==> src/rtl/lsu_pkg.sv <==
// Shared funct3 encodings, FSM state type and lane helpers for the load/store unit.
package lsu_pkg;

  localparam logic [2:0] F3_B  = 3'b000;
  localparam logic [2:0] F3_H  = 3'b001;
  localparam logic [2:0] F3_W  = 3'b010;
  localparam logic [2:0] F3_D  = 3'b011;
  localparam logic [2:0] F3_BU = 3'b100;
  localparam logic [2:0] F3_HU = 3'b101;
  localparam logic [2:0] F3_WU = 3'b110;

  typedef enum logic [1:0] {IDLE, ACCESS, WAIT, DONE} lsu_state_t;

  // Byte-lane mask of an access before it is shifted to its offset.
  function automatic logic [7:0] size_mask(input logic [2:0] funct3);
    case (funct3[1:0])
      2'b00:   size_mask = 8'h01;
      2'b01:   size_mask = 8'h03;
      2'b10:   size_mask = 8'h0F;
      default: size_mask = 8'hFF;
    endcase
  endfunction

  function automatic logic is_aligned(input logic [2:0] funct3, input logic [2:0] off);
    case (funct3[1:0])
      2'b00:   is_aligned = 1'b1;
      2'b01:   is_aligned = ~off[0];
      2'b10:   is_aligned = (off[1:0] == 2'b00);
      default: is_aligned = (off == 3'b000);
    endcase
  endfunction

endpackage

==> src/rtl/load_store_unit_load_extender.sv <==
// Picks the addressed bytes out of a raw memory row and sign/zero-extends them.
module load_extender
  import lsu_pkg::*;
#(
  parameter int data_bits = 32
) (
  input  logic [data_bits-1:0]            row,
  input  logic [$clog2(data_bits/8)-1:0]  off,
  input  logic [2:0]                      funct3,
  output logic [data_bits-1:0]            load_data
);

  logic [data_bits-1:0] shifted;

  always_comb begin
    shifted = row >> {off, 3'b000};
    case (funct3)
      F3_B:    load_data = data_bits'($signed(shifted[7:0]));
      F3_H:    load_data = data_bits'($signed(shifted[15:0]));
      F3_W:    load_data = data_bits'($signed(shifted[31:0]));
      F3_BU:   load_data = data_bits'(shifted[7:0]);
      F3_HU:   load_data = data_bits'(shifted[15:0]);
      F3_WU:   load_data = data_bits'(shifted[31:0]);
      default: load_data = shifted;
    endcase
  end

endmodule

==> src/rtl/load_store_unit.sv <==
// Load/store unit between the core and a synchronous byte-enabled data memory.
// state  | meaning
// IDLE   | waiting for a request; faults are flagged here combinationally
// ACCESS | single memory strobe cycle with the registered address/lanes
// WAIT   | load only: down-counter covers the remaining read latency
// DONE   | store retires / load data extended and load_valid pulsed
module load_store_unit
  import lsu_pkg::*;
#(
  parameter int data_bits    = 32,
  parameter int addr_bits    = 32,
  parameter int read_latency = 1
) (
  input  logic                                        clk,
  input  logic                                        rst,
  input  logic [addr_bits-1:0]                        address,
  input  logic [data_bits-1:0]                        store_data,
  input  logic [2:0]                                  funct3,
  input  logic                                        memory_read,
  input  logic                                        memory_write,
  output logic [addr_bits-$clog2(data_bits/8)-1:0]    mem_address,
  output logic [data_bits-1:0]                        mem_write_data,
  output logic [data_bits/8-1:0]                      mem_byte_enable,
  output logic                                        mem_write_enable,
  output logic                                        mem_read_enable,
  input  logic [data_bits-1:0]                        mem_read_data,
  output logic [data_bits-1:0]                        load_data,
  output logic                                        load_valid,
  output logic                                        stall,
  output logic                                        access_fault
);

  localparam int lanes     = data_bits / 8;
  localparam int off_bits  = $clog2(lanes);
  localparam int cnt_bits  = $clog2(read_latency + 1);
  localparam int wait_load = (read_latency > 1) ? read_latency - 2 : 0;

  lsu_state_t            state;
  logic [cnt_bits-1:0]   wait_cnt;
  logic                  is_load_q;
  logic [off_bits-1:0]   off_q;
  logic [2:0]            funct3_q;
  logic [data_bits-1:0]  held_data;

  logic                  req;
  logic                  f3_illegal;
  logic                  fault;
  logic                  accept;
  logic [off_bits-1:0]   off;
  logic [lanes-1:0]      lane_mask;
  logic [data_bits-1:0]  repl_data;
  logic [data_bits-1:0]  extended;

  always_comb begin
    req        = memory_read | memory_write;
    off        = address[off_bits-1:0];
    f3_illegal = (funct3 == 3'b111) ||
                 ((data_bits == 32) && ((funct3 == F3_D) || (funct3 == F3_WU)));
    fault      = f3_illegal || (memory_read && memory_write) ||
                 !is_aligned(funct3, address[2:0]);
    accept     = (state == IDLE) && req && !fault;
    lane_mask  = lanes'(size_mask(funct3)) << off;
    case (funct3[1:0])
      2'b00:   repl_data = {lanes{store_data[7:0]}};
      2'b01:   repl_data = {(lanes/2){store_data[15:0]}};
      2'b10:   repl_data = {(lanes/4){store_data[31:0]}};
      default: repl_data = store_data;
    endcase
  end

  assign access_fault = (state == IDLE) && req && fault;
  assign stall        = accept || (state == ACCESS) || (state == WAIT);
  // The raw row is only valid during DONE, so the fresh result bypasses the holding register.
  assign load_data    = load_valid ? extended : held_data;

  load_extender #(.data_bits(data_bits)) u_load_extender (
    .row       (mem_read_data),
    .off       (off_q),
    .funct3    (funct3_q),
    .load_data (extended)
  );

  always_ff @(posedge clk) begin
    if (rst) begin
      state            <= IDLE;
      wait_cnt         <= '0;
      is_load_q        <= 1'b0;
      off_q            <= '0;
      funct3_q         <= '0;
      held_data        <= '0;
      mem_address      <= '0;
      mem_write_data   <= '0;
      mem_byte_enable  <= '0;
      mem_write_enable <= 1'b0;
      mem_read_enable  <= 1'b0;
      load_valid       <= 1'b0;
    end else begin
      mem_address      <= '0;
      mem_write_data   <= '0;
      mem_byte_enable  <= '0;
      mem_write_enable <= 1'b0;
      mem_read_enable  <= 1'b0;
      load_valid       <= 1'b0;
      case (state)
        IDLE: begin
          if (accept) begin
            state            <= ACCESS;
            is_load_q        <= memory_read;
            off_q            <= off;
            funct3_q         <= funct3;
            mem_address      <= address[addr_bits-1:off_bits];
            mem_write_enable <= memory_write;
            mem_read_enable  <= memory_read;
            if (memory_write) begin
              mem_byte_enable <= lane_mask;
              mem_write_data  <= repl_data;
            end
          end
        end
        ACCESS: begin
          if (is_load_q && (read_latency > 1)) begin
            state    <= WAIT;
            wait_cnt <= cnt_bits'(wait_load);
          end else begin
            state      <= DONE;
            load_valid <= is_load_q;
          end
        end
        WAIT: begin
          if (wait_cnt == '0) begin
            state      <= DONE;
            load_valid <= 1'b1;
          end else begin
            wait_cnt <= wait_cnt - cnt_bits'(1);
          end
        end
        DONE: begin
          state <= IDLE;
          if (is_load_q) held_data <= extended;
        end
        default: state <= IDLE;
      endcase
    end
  end

endmodule

==> config.mk <==
export PLATFORM = ihp-sg13g2
export DESIGN_NAME = load_store_unit
export DESIGN_NICKNAME = d
export VERILOG_FILES = /design/src/rtl/lsu_pkg.sv /design/src/rtl/load_store_unit_load_extender.sv /design/src/rtl/load_store_unit.sv
export SDC_FILE = /design/constraint.sdc
export NUM_CORES = 1
export LEC_CHECK = 0
export BUFFER_PORTS_ARGS = -buffer_cell sg13g2_buf_2
export CAP_MARGIN = 20
export CORE_MARGIN = 24
export CORE_UTILIZATION = 55
export DETAILED_ROUTE_END_ITERATION = 10
export PLACE_DENSITY = 0.88
export SLEW_MARGIN = 20
export SYNTH_ARGS = -nofsm -noshare
export SYNTH_HDL_FRONTEND = slang
export SYNTH_SLANG_ARGS = --single-unit
==> constraint.sdc <==
create_clock -name clk -period 2.58 [get_ports clk]
set_clock_uncertainty 0.2 [all_clocks]
set_input_delay 0.258 -clock clk [delete_from_list [all_inputs] [get_ports clk]]
set_output_delay 0.258 -clock clk [all_outputs]
set_load 0.1 [all_outputs]
# Yosys cells after proc, flatten, opt, wreduce, memory -nomap -nowiden
# Cells that the tools add are included.
[op_classes]
reduce_logical = 22
bitwise_logic = 5
n_shift = 2
eq_ne = 13
n_mux = 11
add_sub_neg = 1
[ops]
columns = ["op", "n"]
rows = [
  ["32-bit case mux with 4 select lines", 1],
  ["32-bit case mux with 2 select lines", 1],
  ["32-bit two-way mux", 1],
  ["32-bit by 5-bit right shift with 32-bit output", 1],
  ["3-bit equality test (second input constant)", 4],
  ["4-bit case mux with 3 select lines", 1],
  ["2-bit case mux with 4 select lines", 1],
  ["2-bit equality test (second input constant)", 3],
  ["2-bit zero test", 3],
  ["3-bit zero test", 2],
  ["1-bit logical OR", 6],
  ["2-bit AND reduction", 3],
  ["2-bit by 1-bit equality test with 1-bit output (second input constant)", 2],
  ["1-bit logical AND", 4],
  ["2-bit two-way mux", 2],
  ["2-bit != test (second input constant)", 2],
  ["1-bit inverter", 4],
  ["4-bit OR reduction", 1],
  ["4-bit by 2-bit << shifter with 4-bit output", 1],
  ["3-bit by 1-bit equality test with 1-bit output (second input constant)", 1],
  ["3-bit by 2-bit equality test with 1-bit output (second input constant)", 1],
  ["1-bit case mux with 3 select lines", 1],
  ["3-bit OR reduction", 1],
  ["1-bit zero test", 2],
  ["4 further kinds", 5],
]
[word_totals]
wordCells = 66
register_bits = 110

# Depth between registers and ports, before layout
# Gate-level depths: netlist (run 1).
[depth]
ltp_word = 9
ltp_mapped = 8

# Modules after synthesis
# A second synthesis (run 1) with hierarchy kept.
[unflattened]
cells_unflattened = 565
area_unflattened_um2 = 9893.8
[modules_own_cells]
columns = ["module", "seq_area_each_um2", "area_each_um2", "instances", "cells_each"]
rows = [
  ["load_store_unit", 5339.8, 8578.4, 1, 437],
  ["load_extender", 0.0, 1315.4, 1, 128],
]

# Worst setup path before layout (run 1)
# OpenSTA, ideal clock, no wires.
[synth_timing]
kind = "reg-to-output"
from = "register load_valid"
to = "output load_data[15]"
t_required_ps = 2122
setup_slack_ps = 464
arrival_time_ps = 1658
path_stages_with_launch = 4
path_cell_list = "dfrbpq_1 buf_4 nand2_1 o21ai_1"
[synth_between]
elab_chain_len = 1
[synth_rtl]
columns = ["element", "line_no", "text"]
rows = [
  ["start, declared", "load_store_unit.sv:28", "output logic load_valid,"],
  ["start signal, assigned", "load_store_unit.sv:126", "load_valid <= is_load_q;"],
  ["32-bit two-way mux", "load_store_unit.sv:74", "assign load_data = load_valid ? extended : held_data;"],
  ["end, declared", "load_store_unit.sv:27", "output logic [data_bits-1:0] load_data,"],
]
# No other way between the ends.

# Worst setup path after layout (run 1)
[layout_timing]
from = "register off_q[0]"
to = "output load_data[11]"
[layout_between]
elab_chain_len = 3
[layout_rtl]
columns = ["element", "line_no", "text"]
rows = [
  ["start, declared", "load_store_unit.sv:41", "logic [off_bits-1:0] off_q;"],
  ["start signal, assigned", "load_store_unit.sv:88", "off_q <= '0;"],
  ["start signal, assigned", "load_store_unit.sv:109", "off_q <= off;"],
  ["32-bit by 5-bit right shift with 32-bit output", "load_store_unit_load_extender.sv:16", "shifted = row >> {off, 3'b000};"],
  ["32-bit case mux with 4 select lines", "load_store_unit_load_extender.sv:17", "case (funct3)"],
  ["32-bit two-way mux", "load_store_unit.sv:74", ""],
]
# No other way between the ends.

==> results.md, run 1 <==
- CP Class: flip-flop to output pin
- Worst slew margin: 79.9%
- Grt total ovfl: 0
- Inst Count DP: about 820
- Hold WS: approximately 0.062 ns
- Core Util, Final: 84.0%
- GPL Wtd Cong: approximately 0.61
- Tot GR Track Use: 13.0%
- Status: finished with violations
- Final setup viols: 0
- Clock network power share: 21.4%
- Synthesized area: between 0.009 and 0.01 sq mm
- Comb power frac: 22.1%
- IO Count: between 200 and 250
- Worst r2r dst: held_data[11]
- Worst r2r path cells: 6
- Yosys top cell area share: between 50% and 60%
- Critical path's largest stage delay: between 0.2 and 0.3 ns
- Power Density: 313 mW/mm^2
- CTS tree: built
- Final setup TNS: 0 ns
- Hold Startpoint: memory_write
- Category of the worst setup path launch point: flip-flop
- Die W: between 150 and 200 microns
- CP Max Fanout: 8
- Max IR drop VDD: just under 4 mV
- Die area: between 0.03 and 0.04 sq mm
- Total setup buffers inserted after CTS: 0
- Sequential share of power: a little under three fifths
- Vias in the first global route: roughly 5500
- Hold path cells: 4
- Tightest Hold Check Type: input port to flip-flop
- # rows: 33
- Fin nets: 1022
- Pins over their fanout limit: 1
- Hold Crit Endpoint: mem_byte_enable[2]
- Initial antenna violation count: 0
- Final non-filler cell total: 920
- Routed wire length: around 31000 microns
- Antenna fix cells: 0
- N_taps: 0
- Vias/cell: 6.07
- Static leakage power: between 200 and 300 nW
- Max-slew violations: 0
- Worst EP required: around 2.1 ns
- Top post-synthesis cells by area: dfrbpq_1 (57%), mux2_1 (8.9%), nand2_1 (8.1%), and2_1 (4.8%), a21oi_1 (3.9%)
- Most frequent cells in the layout: buf_2 (206), dfrbpq_1 (109), tiehi (109)
- Fillers: 473
- Sw Ratio: between 20% and 30%
- Largest area contributor in the netlist: dfrbpq_1
- Num CTS Buffers: 17
- DRT antenna net count: 0
- Critical path buffers and inverters: 4
- Post-Place Worst Slack: about 0.46 ns
- Worst EP arrival: 2.01 ns
- Vias: 5588
- # DRC: 0
- Count of different cell masters after synthesis: 28
- Failing checks: max-fanout violations
- Synth Instances: ~510
- Final Critical Period: approximately 2.5 ns
- Global-route wire length before repair: roughly 45000 microns
- Delay-heaviest family, CP: buffers and inverters
- Endpoint class of the critical path: output pin
- Drt pass-1 iters: 4
- Final Cycle Share: about 96%
- Iteration-0 DRC count of the detailed router: a little over 500
- Maxcap violations: 0
- Fin area: 0.0136 sq mm
- Synthesis warning total: 1
- Register-to-register setup slack: between 0.7 and 0.8 ns
- Largest net degree at the start of global routing: 17
- H-tree Lvls: 4
- Syn_area_per_cell: about 19 sq um
- Dpl hpwl: about 20000 microns
- Clock transition at path regs: around 0.040 ns
- Maximum clock frequency: 405 MHz
- Die Y: between 150 and 200 microns
- Internal: roughly 3.1 mW
- Synthesis-to-layout area growth: 45.6%
- CTS root buf: buf_4
- Cell Chain, Critical Path: buf_1 -> buf_1 -> buf_2 -> mux2_1 -> a221oi_1 -> o21ai_1 -> buf_2
- Worst-Skew Late Latency: approximately 0.33 ns
- Core area: approximately 0.016 sq mm
- Starting Density: ~58%
- Sequential fraction of the synthesis area: between 50% and 60%
- Clock Sinks: approximately 110
- Slowest CP cell: dfrbpq_1
- Most common cell after layout, fill and taps aside: buf_2
- Actual transition at the worst max-transition pin: a little over 0.5 ns
- Total Power: ~4.3 mW
- Clk buf depth: 2
- Placed Area: roughly 0.012 sq mm
- Share of cells above drive strength 1: 24.5%
- RSZ-0062 raised after global routing: no
- Psw: 1.12 mW
- RR Startpoint: off_q[0]
- FF+latch count, synth: approximately 110
- Setup WS post-layout: approximately 0.11 ns
- Hold Fails Final Rpt: 0
- Port Buffers: between 200 and 250
- DR WL/cell: about 34 microns
[cell type report]
| type | instances | area, sq um | area share [%] |
|---|---|---|---|
| Clock buffer | 17 | 392 | 2.88 |
| Multi-Input combinational cell | 352 | 3600 | 26.4 |
| Tie cell | 109 | 791 | 5.80 |
| Inverter | 6 | 32.7 | 0.240 |
| Sequential cell | 109 | 5340 | 39.2 |
| Timing Repair Buffer | 324 | 3460 | 25.4 |
| Clock inverter | 3 | 16.3 | 0.120 |
[cells in the mapped netlist (all sizes together)]
cell type / number
tiehi: 1
and3: 1
or2: 4
dfrbpq: 109
buf: 37
mux4: 1
nand2: 105
nand2b: 10
nor2: 17
nor3: 5
or4: 3
a21oi: 40
a21o: 2
nor4: 2
nor2b: 1
a221oi: 10
a22oi: 32
or3: 1
inv: 6
and2: 49
o21ai: 20
xnor2: 1
nand3b: 1
mux2: 46
nand3: 1
[tightest hold or removal path, cell delays in order]
cell	delay, ns
buf_2	0.07
nand2b_1	0.06
or4_1	0.12
nor2_1	0.05
[logic make-up after synthesis]
logic type,share of synthesized area [%]
xor+xnor,0.155
flops,57.1
other cells,0.0776
simple gates,17.6
buf+inv,4.44
compound gates,11.3
mux,9.33
[sequential cells by signal, indices dropped and copies added, names as in the netlist, 2 cells and up]
signal / cells
funct3_q: 3
held_data: 32
mem_address: 30
mem_byte_enable: 4
mem_write_data: 32
off_q: 2
state: 2
[timing repair]
action,in CTS,in global routing
gates resized for setup,0,1
setup endpoints to repair,0,7
hold buffers,81,0
endpoints found under the hold margin,84,0
[power by group through the flow]
stage	clock, mW	sequential, mW	combinational, mW
floorplan	0	2.57	0.488
detailed placement	0	2.43	0.823
CTS	0.885	2.40	0.905
global placement	0	2.43	0.812
global route	0.969	2.41	0.984
finish	0.910	2.41	0.941
[per-layer routing]
metal / track usage, % / vias to the layer above / routed length, microns
Metal5: 0.0783 / - / 80
Metal4: 1.91 / 8 / 2680
Metal2: 34.0 / 2693 / 15700
Metal3: 18.3 / 349 / 12900
Metal1: - / 2538 / -
[worst max path at each step]
stage	from	end	cells past startpoint
global placement	off_q[0]	load_data[11]	7
CTS	off_q[0]	load_data[4]	7
global route	off_q[0]	load_data[9]	7
floorplan	load_valid	load_data[15]	3
detailed placement	off_q[0]	load_data[4]	7
finish	off_q[0]	load_data[11]	7
Note: power is estimated with default switching activity, not from simulation.
==> run 2, diff against run 1 <==
--- a/config.mk
+++ b/config.mk
@@ -5,12 +5,13 @@
 export SDC_FILE = /design/constraint.sdc
 export NUM_CORES = 1
 export LEC_CHECK = 0
+export ABC_AREA = 1
 export BUFFER_PORTS_ARGS = -buffer_cell sg13g2_buf_2
 export CAP_MARGIN = 20
 export CORE_MARGIN = 24
 export CORE_UTILIZATION = 55
 export DETAILED_ROUTE_END_ITERATION = 10
-export PLACE_DENSITY = 0.88
+export PLACE_DENSITY = 0.86
 export SLEW_MARGIN = 20
 export SYNTH_ARGS = -nofsm -noshare
 export SYNTH_HDL_FRONTEND = slang
==> run 2 against run 1 <==
Power fell by 3.4%; utilization is 3.8 points lower; the run still ends with max-fanout violations unresolved; first-iteration DRC count decreased by 14%; critical path type unchanged.
==> results.md, run 2 <==
- RSZ-0062 raised after global routing: no
- Clock transition at path regs: 0.04 ns (about the same)
- Main synth FF type: dfrbpq_1
- Internal: 3.10 mW (-1.2%)
- Fillers: 709 (+50%)
- Pins over their fanout limit: 1 (unchanged)
- Grt total ovfl: 0 (unchanged)
- Antenna fix cells: 0 (unchanged)
- Cell Chain, Critical Path: inv_2 -> buf_1 -> nand2_1 -> nand3_1 -> nand3_1 -> buf_1 -> buf_1 -> nand3_1 -> nand2_1 -> nand2_1 -> buf_2
- Vias/cell: 5.61 (-7.7%)
- Hold Fails Final Rpt: 0 (unchanged)
- Category of the worst setup path launch point: flip-flop
- Synth Instances: 649 (+29%)
- H-tree Lvls: 4 (unchanged)
- GPL Wtd Cong: 0.591 (-2.5%)
- Final setup viols: 0 (unchanged)
- FF+latch count, synth: 109 (unchanged)
- Maxcap violations: 0 (unchanged)
- Clock network power share: 21.7% (+0.3 points)
- Final Cycle Share: 92.5% (-3.3 points)
- Max IR drop VDD: 2.76 mV (-29%)
- Largest net degree at the start of global routing: 17 (unchanged)
- Top post-synthesis cells by area: dfrbpq_1 (52%), nand2_1 (7.1%), a21oi_1 (5.2%), nor2b_1 (4.1%), o21ai_1 (4.0%)
- DR WL/cell: 28.1 microns (-17%)
- Tightest Hold Check Type: input port to flip-flop
- Clock Sinks: 109 (unchanged)
- Synthesis-to-layout area growth: 40.5%
- Static leakage power: 344 nW (+15%)
- Port Buffers: 205 (unchanged)
- Die area: 0.0341 sq mm (+7.2%)
- Most frequent cell after synthesis: dfrbpq_1
- Failing checks: max-fanout violations
- IO Count: 206 (unchanged)
- Final non-filler cell total: 1064 (+16%)
- Sequential share of power: 57.5% (+1.0 points)
- CP Max Fanout: 8 (unchanged)
- Synthesis warning total: 1 (unchanged)
- Tot GR Track Use: 11.7% (-1.3 points)
- Sequential fraction of the synthesis area: 51.9% (-5.2 points)
- Share of cells above drive strength 1: 23.7% (-0.77 points)
- Inst Count DP: 977 (+19%)
- Core area: 0.0180 sq mm (+11%)
- Critical path's largest stage delay: 0.23 ns (-0.06 ns)
- CTS root buf: buf_4
- Die W: 185 microns (+3.6%)
- Cts repair resizes: 0 (unchanged)
- Worst EP arrival: 1.93 ns (-0.08 ns)
- Initial antenna violation count: 0 (unchanged)
- Drt pass-1 iters: 5 (+1)
- Iteration-0 DRC count of the detailed router: 438 (-14%)
- Dpl hpwl: 20600 microns (+2.9%)
- Most common cell after layout, fill and taps aside: buf_2
- Die Y: 185 microns (+3.6%)
- # DRC: 0 (unchanged)
- Maximum clock frequency: 419 MHz (+3.5%)
- Comb power frac: 20.8% (-1.3 points)
- Largest area contributor in the netlist: dfrbpq_1
- Slowest CP cell: dfrbpq_1
- # rows: 35 (+6.1%)
- Final Critical Period: 2.39 ns (-0.0847 ns)
- Global-route wire length before repair: 44000 microns (-2.4%)
- Commonest cells post-synth: dfrbpq_1 (109), nand2_1 (101), a21oi_1 (59)
- Count of different cell masters after synthesis: 26 (-7.1%)
- CTS tree: built
- Post-synthesis mux area share: 2.47% (-6.9 points)
- Seq. cell area: 0.00534 sq mm (unchanged)
- Delay-heaviest family, CP: buffers and inverters
- Compound-gate portion of the synthesized area: 11.3% (-0.048 points)
- XOR/XNOR Fraction of Synth Area: 0% (-0.16 points)
- Largest family of logic cells by synthesized area: simple AND/OR/NAND/NOR gates
- Num CTS Buffers: 17 (unchanged)
- Area of the multi-input gates: 0.00399 sq mm (+11%)
- Max-slew violations: 0 (unchanged)
- Metal2 Usage GRT: 31.2% (-2.8 points)
- Yosys top cell area share: 51.9% (-5.2 points)
- Most frequent cells in the layout: buf_2 (199), dfrbpq_1 (109), tiehi (109)
- Fin nets: 1166 (+14%)
- Clk buf depth: 2 (unchanged)
- Worst EP required: 2.12 ns (about the same)
- Simple-Gate Fraction of Synth Area: 25.0% (+7.4 points)
- Biggest regs: held_data x32, mem_write_data x32, mem_address x30
- Setup WS post-layout: 0.195 ns (+0.0847 ns)
- Hold-fix buffers, CTS: 66 (-19%)
- Most Crowded Layer GR: Metal2
- Syn_area_per_cell: 15.9 sq um (-14%)
- Metal3 usage: 16.6% (-1.7 points)
- Worst-Skew Late Latency: 0.33 ns (about the same)
- Psw: 1.01 mW (-9.8%)
- Critical path buffers and inverters: 5 (+1)
- Worst slew margin: 84.9% (+5.0 points)
- Status: finished with violations
- Synthesized area: 0.0103 sq mm (+10%)
- Final setup TNS: 0 ns (unchanged)
- Power Density: 285 mW/mm^2 (-9.0%)
- Total Power: 4.11 mW (-3.4%)
- DRT antenna net count: 0 (unchanged)
- Sw Ratio: 24.6% (-1.7 points)
- Vias in the first global route: 5903 (+7.7%)
- Starting Density: 57.1% (-0.61 points)
- Actual transition at the worst max-transition pin: 0.378 ns (-0.126 ns)
- N_taps: 0 (unchanged)
- CP Class: flip-flop to output pin
- Routed wire length: 29900 microns (-4.4%)
- Total setup buffers inserted after CTS: 0 (unchanged)
- Post-Place Worst Slack: 0.589 ns (+0.131 ns)
- Vias: 5968 (+6.8%)
- Endpoint class of the critical path: output pin
- GR Util Metal4: 1.06% (-0.85 points)
[run 2: cell count changes after synthesis, moves of 18 or more]
| cell | before | now |
|---|---|---|
| and2_1 | 49 | 0 |
| nor2b_1 | 1 | 47 |
| inv_1 | 6 | 46 |
| nor3_1 | 5 | 44 |
| nor2_1 | 17 | 54 |
| a22oi_1 | 32 | 0 |
| mux2_1 | 46 | 14 |
| o21ai_1 | 20 | 45 |
| nand3_1 | 1 | 25 |
| a21oi_1 | 40 | 59 |
| nor2b_2 | 0 | 18 |
[run 2: routing by layer]
layer   wire length (microns)  part of all wire [%]  vias up
Metal1                      -                     -     2902
Metal2                  15800                    53     2774
Metal3                  12000                    40      290
Metal4                   2120                   7.1        2
Metal5                      2                0.0067        -
[run 2: worst paths after layout]
path                        from                 end  slack [ns]  cells past startpoint
setup / recovery        off_q[0]       load_data[23]        0.19                     11
hold / removal    store_data[27]  mem_write_data[27]        0.03                      3
setup reg to reg        state[1]  mem_byte_enable[0]        0.83                      9
hold reg to reg         state[1]          load_valid        0.11                      2
[run 2: area by class of cell]
class	instances	share of cell area [%]
sequential	109	36.9
tie	109	5.47
clock inverter	3	0.113
timing repair buffer	335	25.1
inverter	51	2.08
multi-input combinational	440	27.6
clock buffer	17	2.71
[run 2: logic make-up (layout without fill, tap and decap cells)]
family	after synthesis	after routing
compound gates	120	120
flops	109	109
buf+inv	99	406
other cells	1	109
simple gates	306	306
mux	14	14
[run 2: power by group through the flow]
stage | Clock, mW | Combinational, mW | Sequential, mW
global placement | 0 | 0.752 | 2.39
CTS | 0.887 | 0.828 | 2.36
floorplan | 0 | 0.496 | 2.48
finish | 0.895 | 0.855 | 2.36
detailed placement | 0 | 0.763 | 2.39
global route | 0.965 | 0.911 | 2.36
[run 2: worst register-to-register path, stage delays in order (launching register included)]
cell and delay [ns]:
dfrbpq_1 0.20, inv_4 0.03, nand2b_1 0.10, a21oi_1 0.15, nand2_2 0.19, inv_8 0.06, nand2_2 0.11, buf_1 0.20
buf_1 0.22, nor3_1 0.15
[run 2: per-stage QoR]
step | instance area [sq um] | utilization (%) | hold slack [ns]
2_1_floorplan | 11100 | - | 0.0759
3_3_place_gp | 13000 | 71.8 | 0.0959
3_5_place_dp | 13000 | 71.8 | 0.100
4_1_cts | 14400 | 80.1 | 0.0139
5_1_grt | 14500 | 80.2 | 0.0157
6_report | 14500 | 80.2 | 0.0277
==> run 3, diff against run 2 <==
--- a/config.mk
+++ b/config.mk
@@ -6,6 +6,7 @@
 export NUM_CORES = 1
 export LEC_CHECK = 0
 export ABC_AREA = 1
+export ABC_CLOCK_PERIOD_IN_PS = 3070
 export BUFFER_PORTS_ARGS = -buffer_cell sg13g2_buf_2
 export CAP_MARGIN = 20
 export CORE_MARGIN = 24
==> constraint.sdc (replaced) <==
create_clock -name clk -period 3.07 [get_ports clk]
set_clock_uncertainty 0.2 [all_clocks]
set_input_delay 0.307 -clock clk [delete_from_list [all_inputs] [get_ports clk]]
set_output_delay 0.307 -clock clk [all_outputs]
set_load 0.1 [all_outputs]
==> run 3 against run 2 <==
The run still ends with max-fanout violations unresolved; first-iteration DRC count increased by 1.1%; critical path depth shrank 2; wire length shrank 3.8%; utilization is 1.9 points lower; flip-flop and latch count did not move; register-to-register slack better by 0.42 ns; critical endpoint is now load_data[17]; largest power group unchanged.
==> results.md, run 3 (synthesis results as in run 2) <==
- Status: finished with violations
- Failing checks: max-fanout violations
- DR WL Metal3: 11500 microns (-3.8%)
- Die Y: 185 microns (unchanged)
- Maximum clock frequency: 411 MHz
- Most common cell after layout, fill and taps aside: buf_2
- Iteration-0 DRC count of the detailed router: 443 (+1.1%)
- Synthesis-to-layout area growth: 37.1%
- Clock transition at path regs: 0.04 ns (about the same)
- Clock Sinks: 109 (unchanged)
- Largest net degree at the start of global routing: 17 (unchanged)
- Static leakage power: 348 nW (+1.3%)
- Drt pass-1 iters: 4 (-1)
- Total Power: 3.43 mW (-17%)
- Actual transition at the worst max-transition pin: 0.320 ns (-0.0581 ns)
- Fin area: 0.0141 sq mm (-2.4%)
- RSZ-0062 raised after global routing: no
- Vias/cell: 5.43 (-3.2%)
- Hold Fails Final Rpt: 0 (unchanged)
- Worst EP required: 2.56 ns (+0.44 ns)
- Fin nets: 1156 (-0.86%)
- Starting Density: 57.1% (unchanged)
- Worst EP arrival: 1.93 ns (about the same)
- Critical path's largest stage delay: 0.23 ns (about the same)
- Vias in the first global route: 5659 (-4.1%)
- Share of cells above drive strength 1: 24.1% (+0.41 points)
- H-tree Lvls: 4 (unchanged)
- Metal2 WL: 15800 microns (-0.54%)
- Final setup TNS: 0 ns (unchanged)
- CTS root buf: buf_4
- Grt total ovfl: 0 (unchanged)
- Worst r2r path cells: 10 (+1)
- Pins over their fanout limit: 1 (unchanged)
- End point of the critical path: load_data[17]
- Category of the worst setup path launch point: flip-flop
- Wire length on Metal4: 1540 microns (-28%)
- Antenna fix cells: 0 (unchanged)
- Initial antenna violation count: 0 (unchanged)
- Die area: 0.0341 sq mm (unchanged)
- Register-to-register setup slack: 1.25 ns (+0.42 ns)
- Power Density: 243 mW/mm^2 (-15%)
- Hold WS: 0.0339 ns (+0.00617 ns)
- Placed Area: 0.0127 sq mm (-1.8%)
- Vias: 5724 (-4.1%)
- IO Count: 206 (unchanged)
- CTS tree: built
- DR WL/cell: 27.3 microns (-2.8%)
- Cell Chain, Critical Path: buf_1 -> inv_1 -> nand3_1 -> nand3_1 -> buf_1 -> nand3_1 -> nand2_1 -> nand2_1 -> buf_2
- Top routing layer used: Metal5
- Most used cell, CP: nand3_1
- # DRC: 0 (unchanged)
- Port Buffers: 205 (unchanged)
- Slowest CP cell: nand3_1
- Max-slew violations: 0 (unchanged)
- CP Max Fanout: 8 (unchanged)
- Max IR drop VDD: 2.59 mV (-6.4%)
- Tot GR Track Use: 11.3% (-0.48 points)
- Most frequent cells in the layout: buf_2 (207), dfrbpq_1 (109), tiehi (109)
- CP Class: flip-flop to output pin
- Num CTS Buffers: 17 (unchanged)
- Final Cycle Share: around four fifths
- Total setup buffers inserted after CTS: 0 (unchanged)
- DRT antenna net count: 0 (unchanged)
- Final setup viols: 0 (unchanged)
- Dpl hpwl: 20300 microns (-1.3%)
- Maxcap violations: 0 (unchanged)
- Worst slew margin: 87.3% (+2.3 points)
- Global-route wire length before repair: 42200 microns (-4.2%)
- GPL Wtd Cong: 0.594 (+0.51%)
- Worst-Skew Late Latency: 0.34 ns (about the same)
- Cts repair resizes: 0 (unchanged)
- Worst r2r dst: mem_write_data[29]
- Tightest Hold Check Type: input port to flip-flop
- Final Critical Period: about 2.4 ns
- Routed wire length: 28800 microns (-3.8%)
- Endpoint class of the critical path: output pin
- # rows: 35 (unchanged)
- N_taps: 0 (unchanged)
- RR Startpoint: state[1]
- Clk buf depth: 2 (unchanged)
- CP startpoint: off_q[1]
- Core area: 0.0180 sq mm (unchanged)
- Biggest regs: held_data x32, mem_write_data x32, mem_address x30
- Die W: 185 microns (unchanged)
-- run 3: worst min path at each step --
stage          cells past startpoint            endpoint  slack [ns]      startpoint
6_report                           3  mem_write_data[31]        0.03  store_data[31]
5_1_grt                            3  mem_write_data[31]       0.008  store_data[31]
3_5_place_dp                       2          load_valid        0.12        state[1]
2_1_floorplan                      2           is_load_q        0.08       is_load_q
4_1_cts                            3  mem_write_data[31]        0.01  store_data[31]
3_3_place_gp                       2           is_load_q         0.1       is_load_q
-- run 3: routing by layer --
layer | global-route usage [%] | vias up
Metal1 | - | 2889
Metal2 | 30.5 | 2593
Metal3 | 16.0 | 240
Metal4 | 0.331 | 2
Metal5 | 0 | -
-- run 3: area by class of cell --
class	count	area [sq um]
Clock buffer	17	392
Clock inverter	3	16.3
Fill cell	761	3930
Inverter	51	301
Multi-Input combinational cell	440	3990
Sequential cell	109	5340
Tie cell	109	791
Timing Repair Buffer	325	3280
-- run 3: where the power goes --
group          internal (mW)  switching (mW)
Sequential              1.97          0.0151
Clock                  0.396           0.343
Combinational          0.218           0.479
Total                   2.59           0.838
-- run 3: through the flow --
step	utilization (%)	setup slack (ns)	cells
after detailed placement	70.5	1.06	974
final	78.2	0.638	1054
after CTS	78.2	0.676	1054
after global placement	70.5	1.11	974
after floorplan	-	1.06	757
after global routing	78.2	0.467	1054
-- run 3: timing repair --
item / CTS / global route
hold buffers: 60 / 0
endpoints found under the hold margin: 64 / 0
endpoints found under the setup margin: 0 / 0
-- run 3: worst max-delay path: cells and delay by family, from the launching register on --
kind                   cells  cell delay (ns)
buffers and inverters      4             0.80
and+or+nand+nor            5             0.56
DFF                        1             0.22
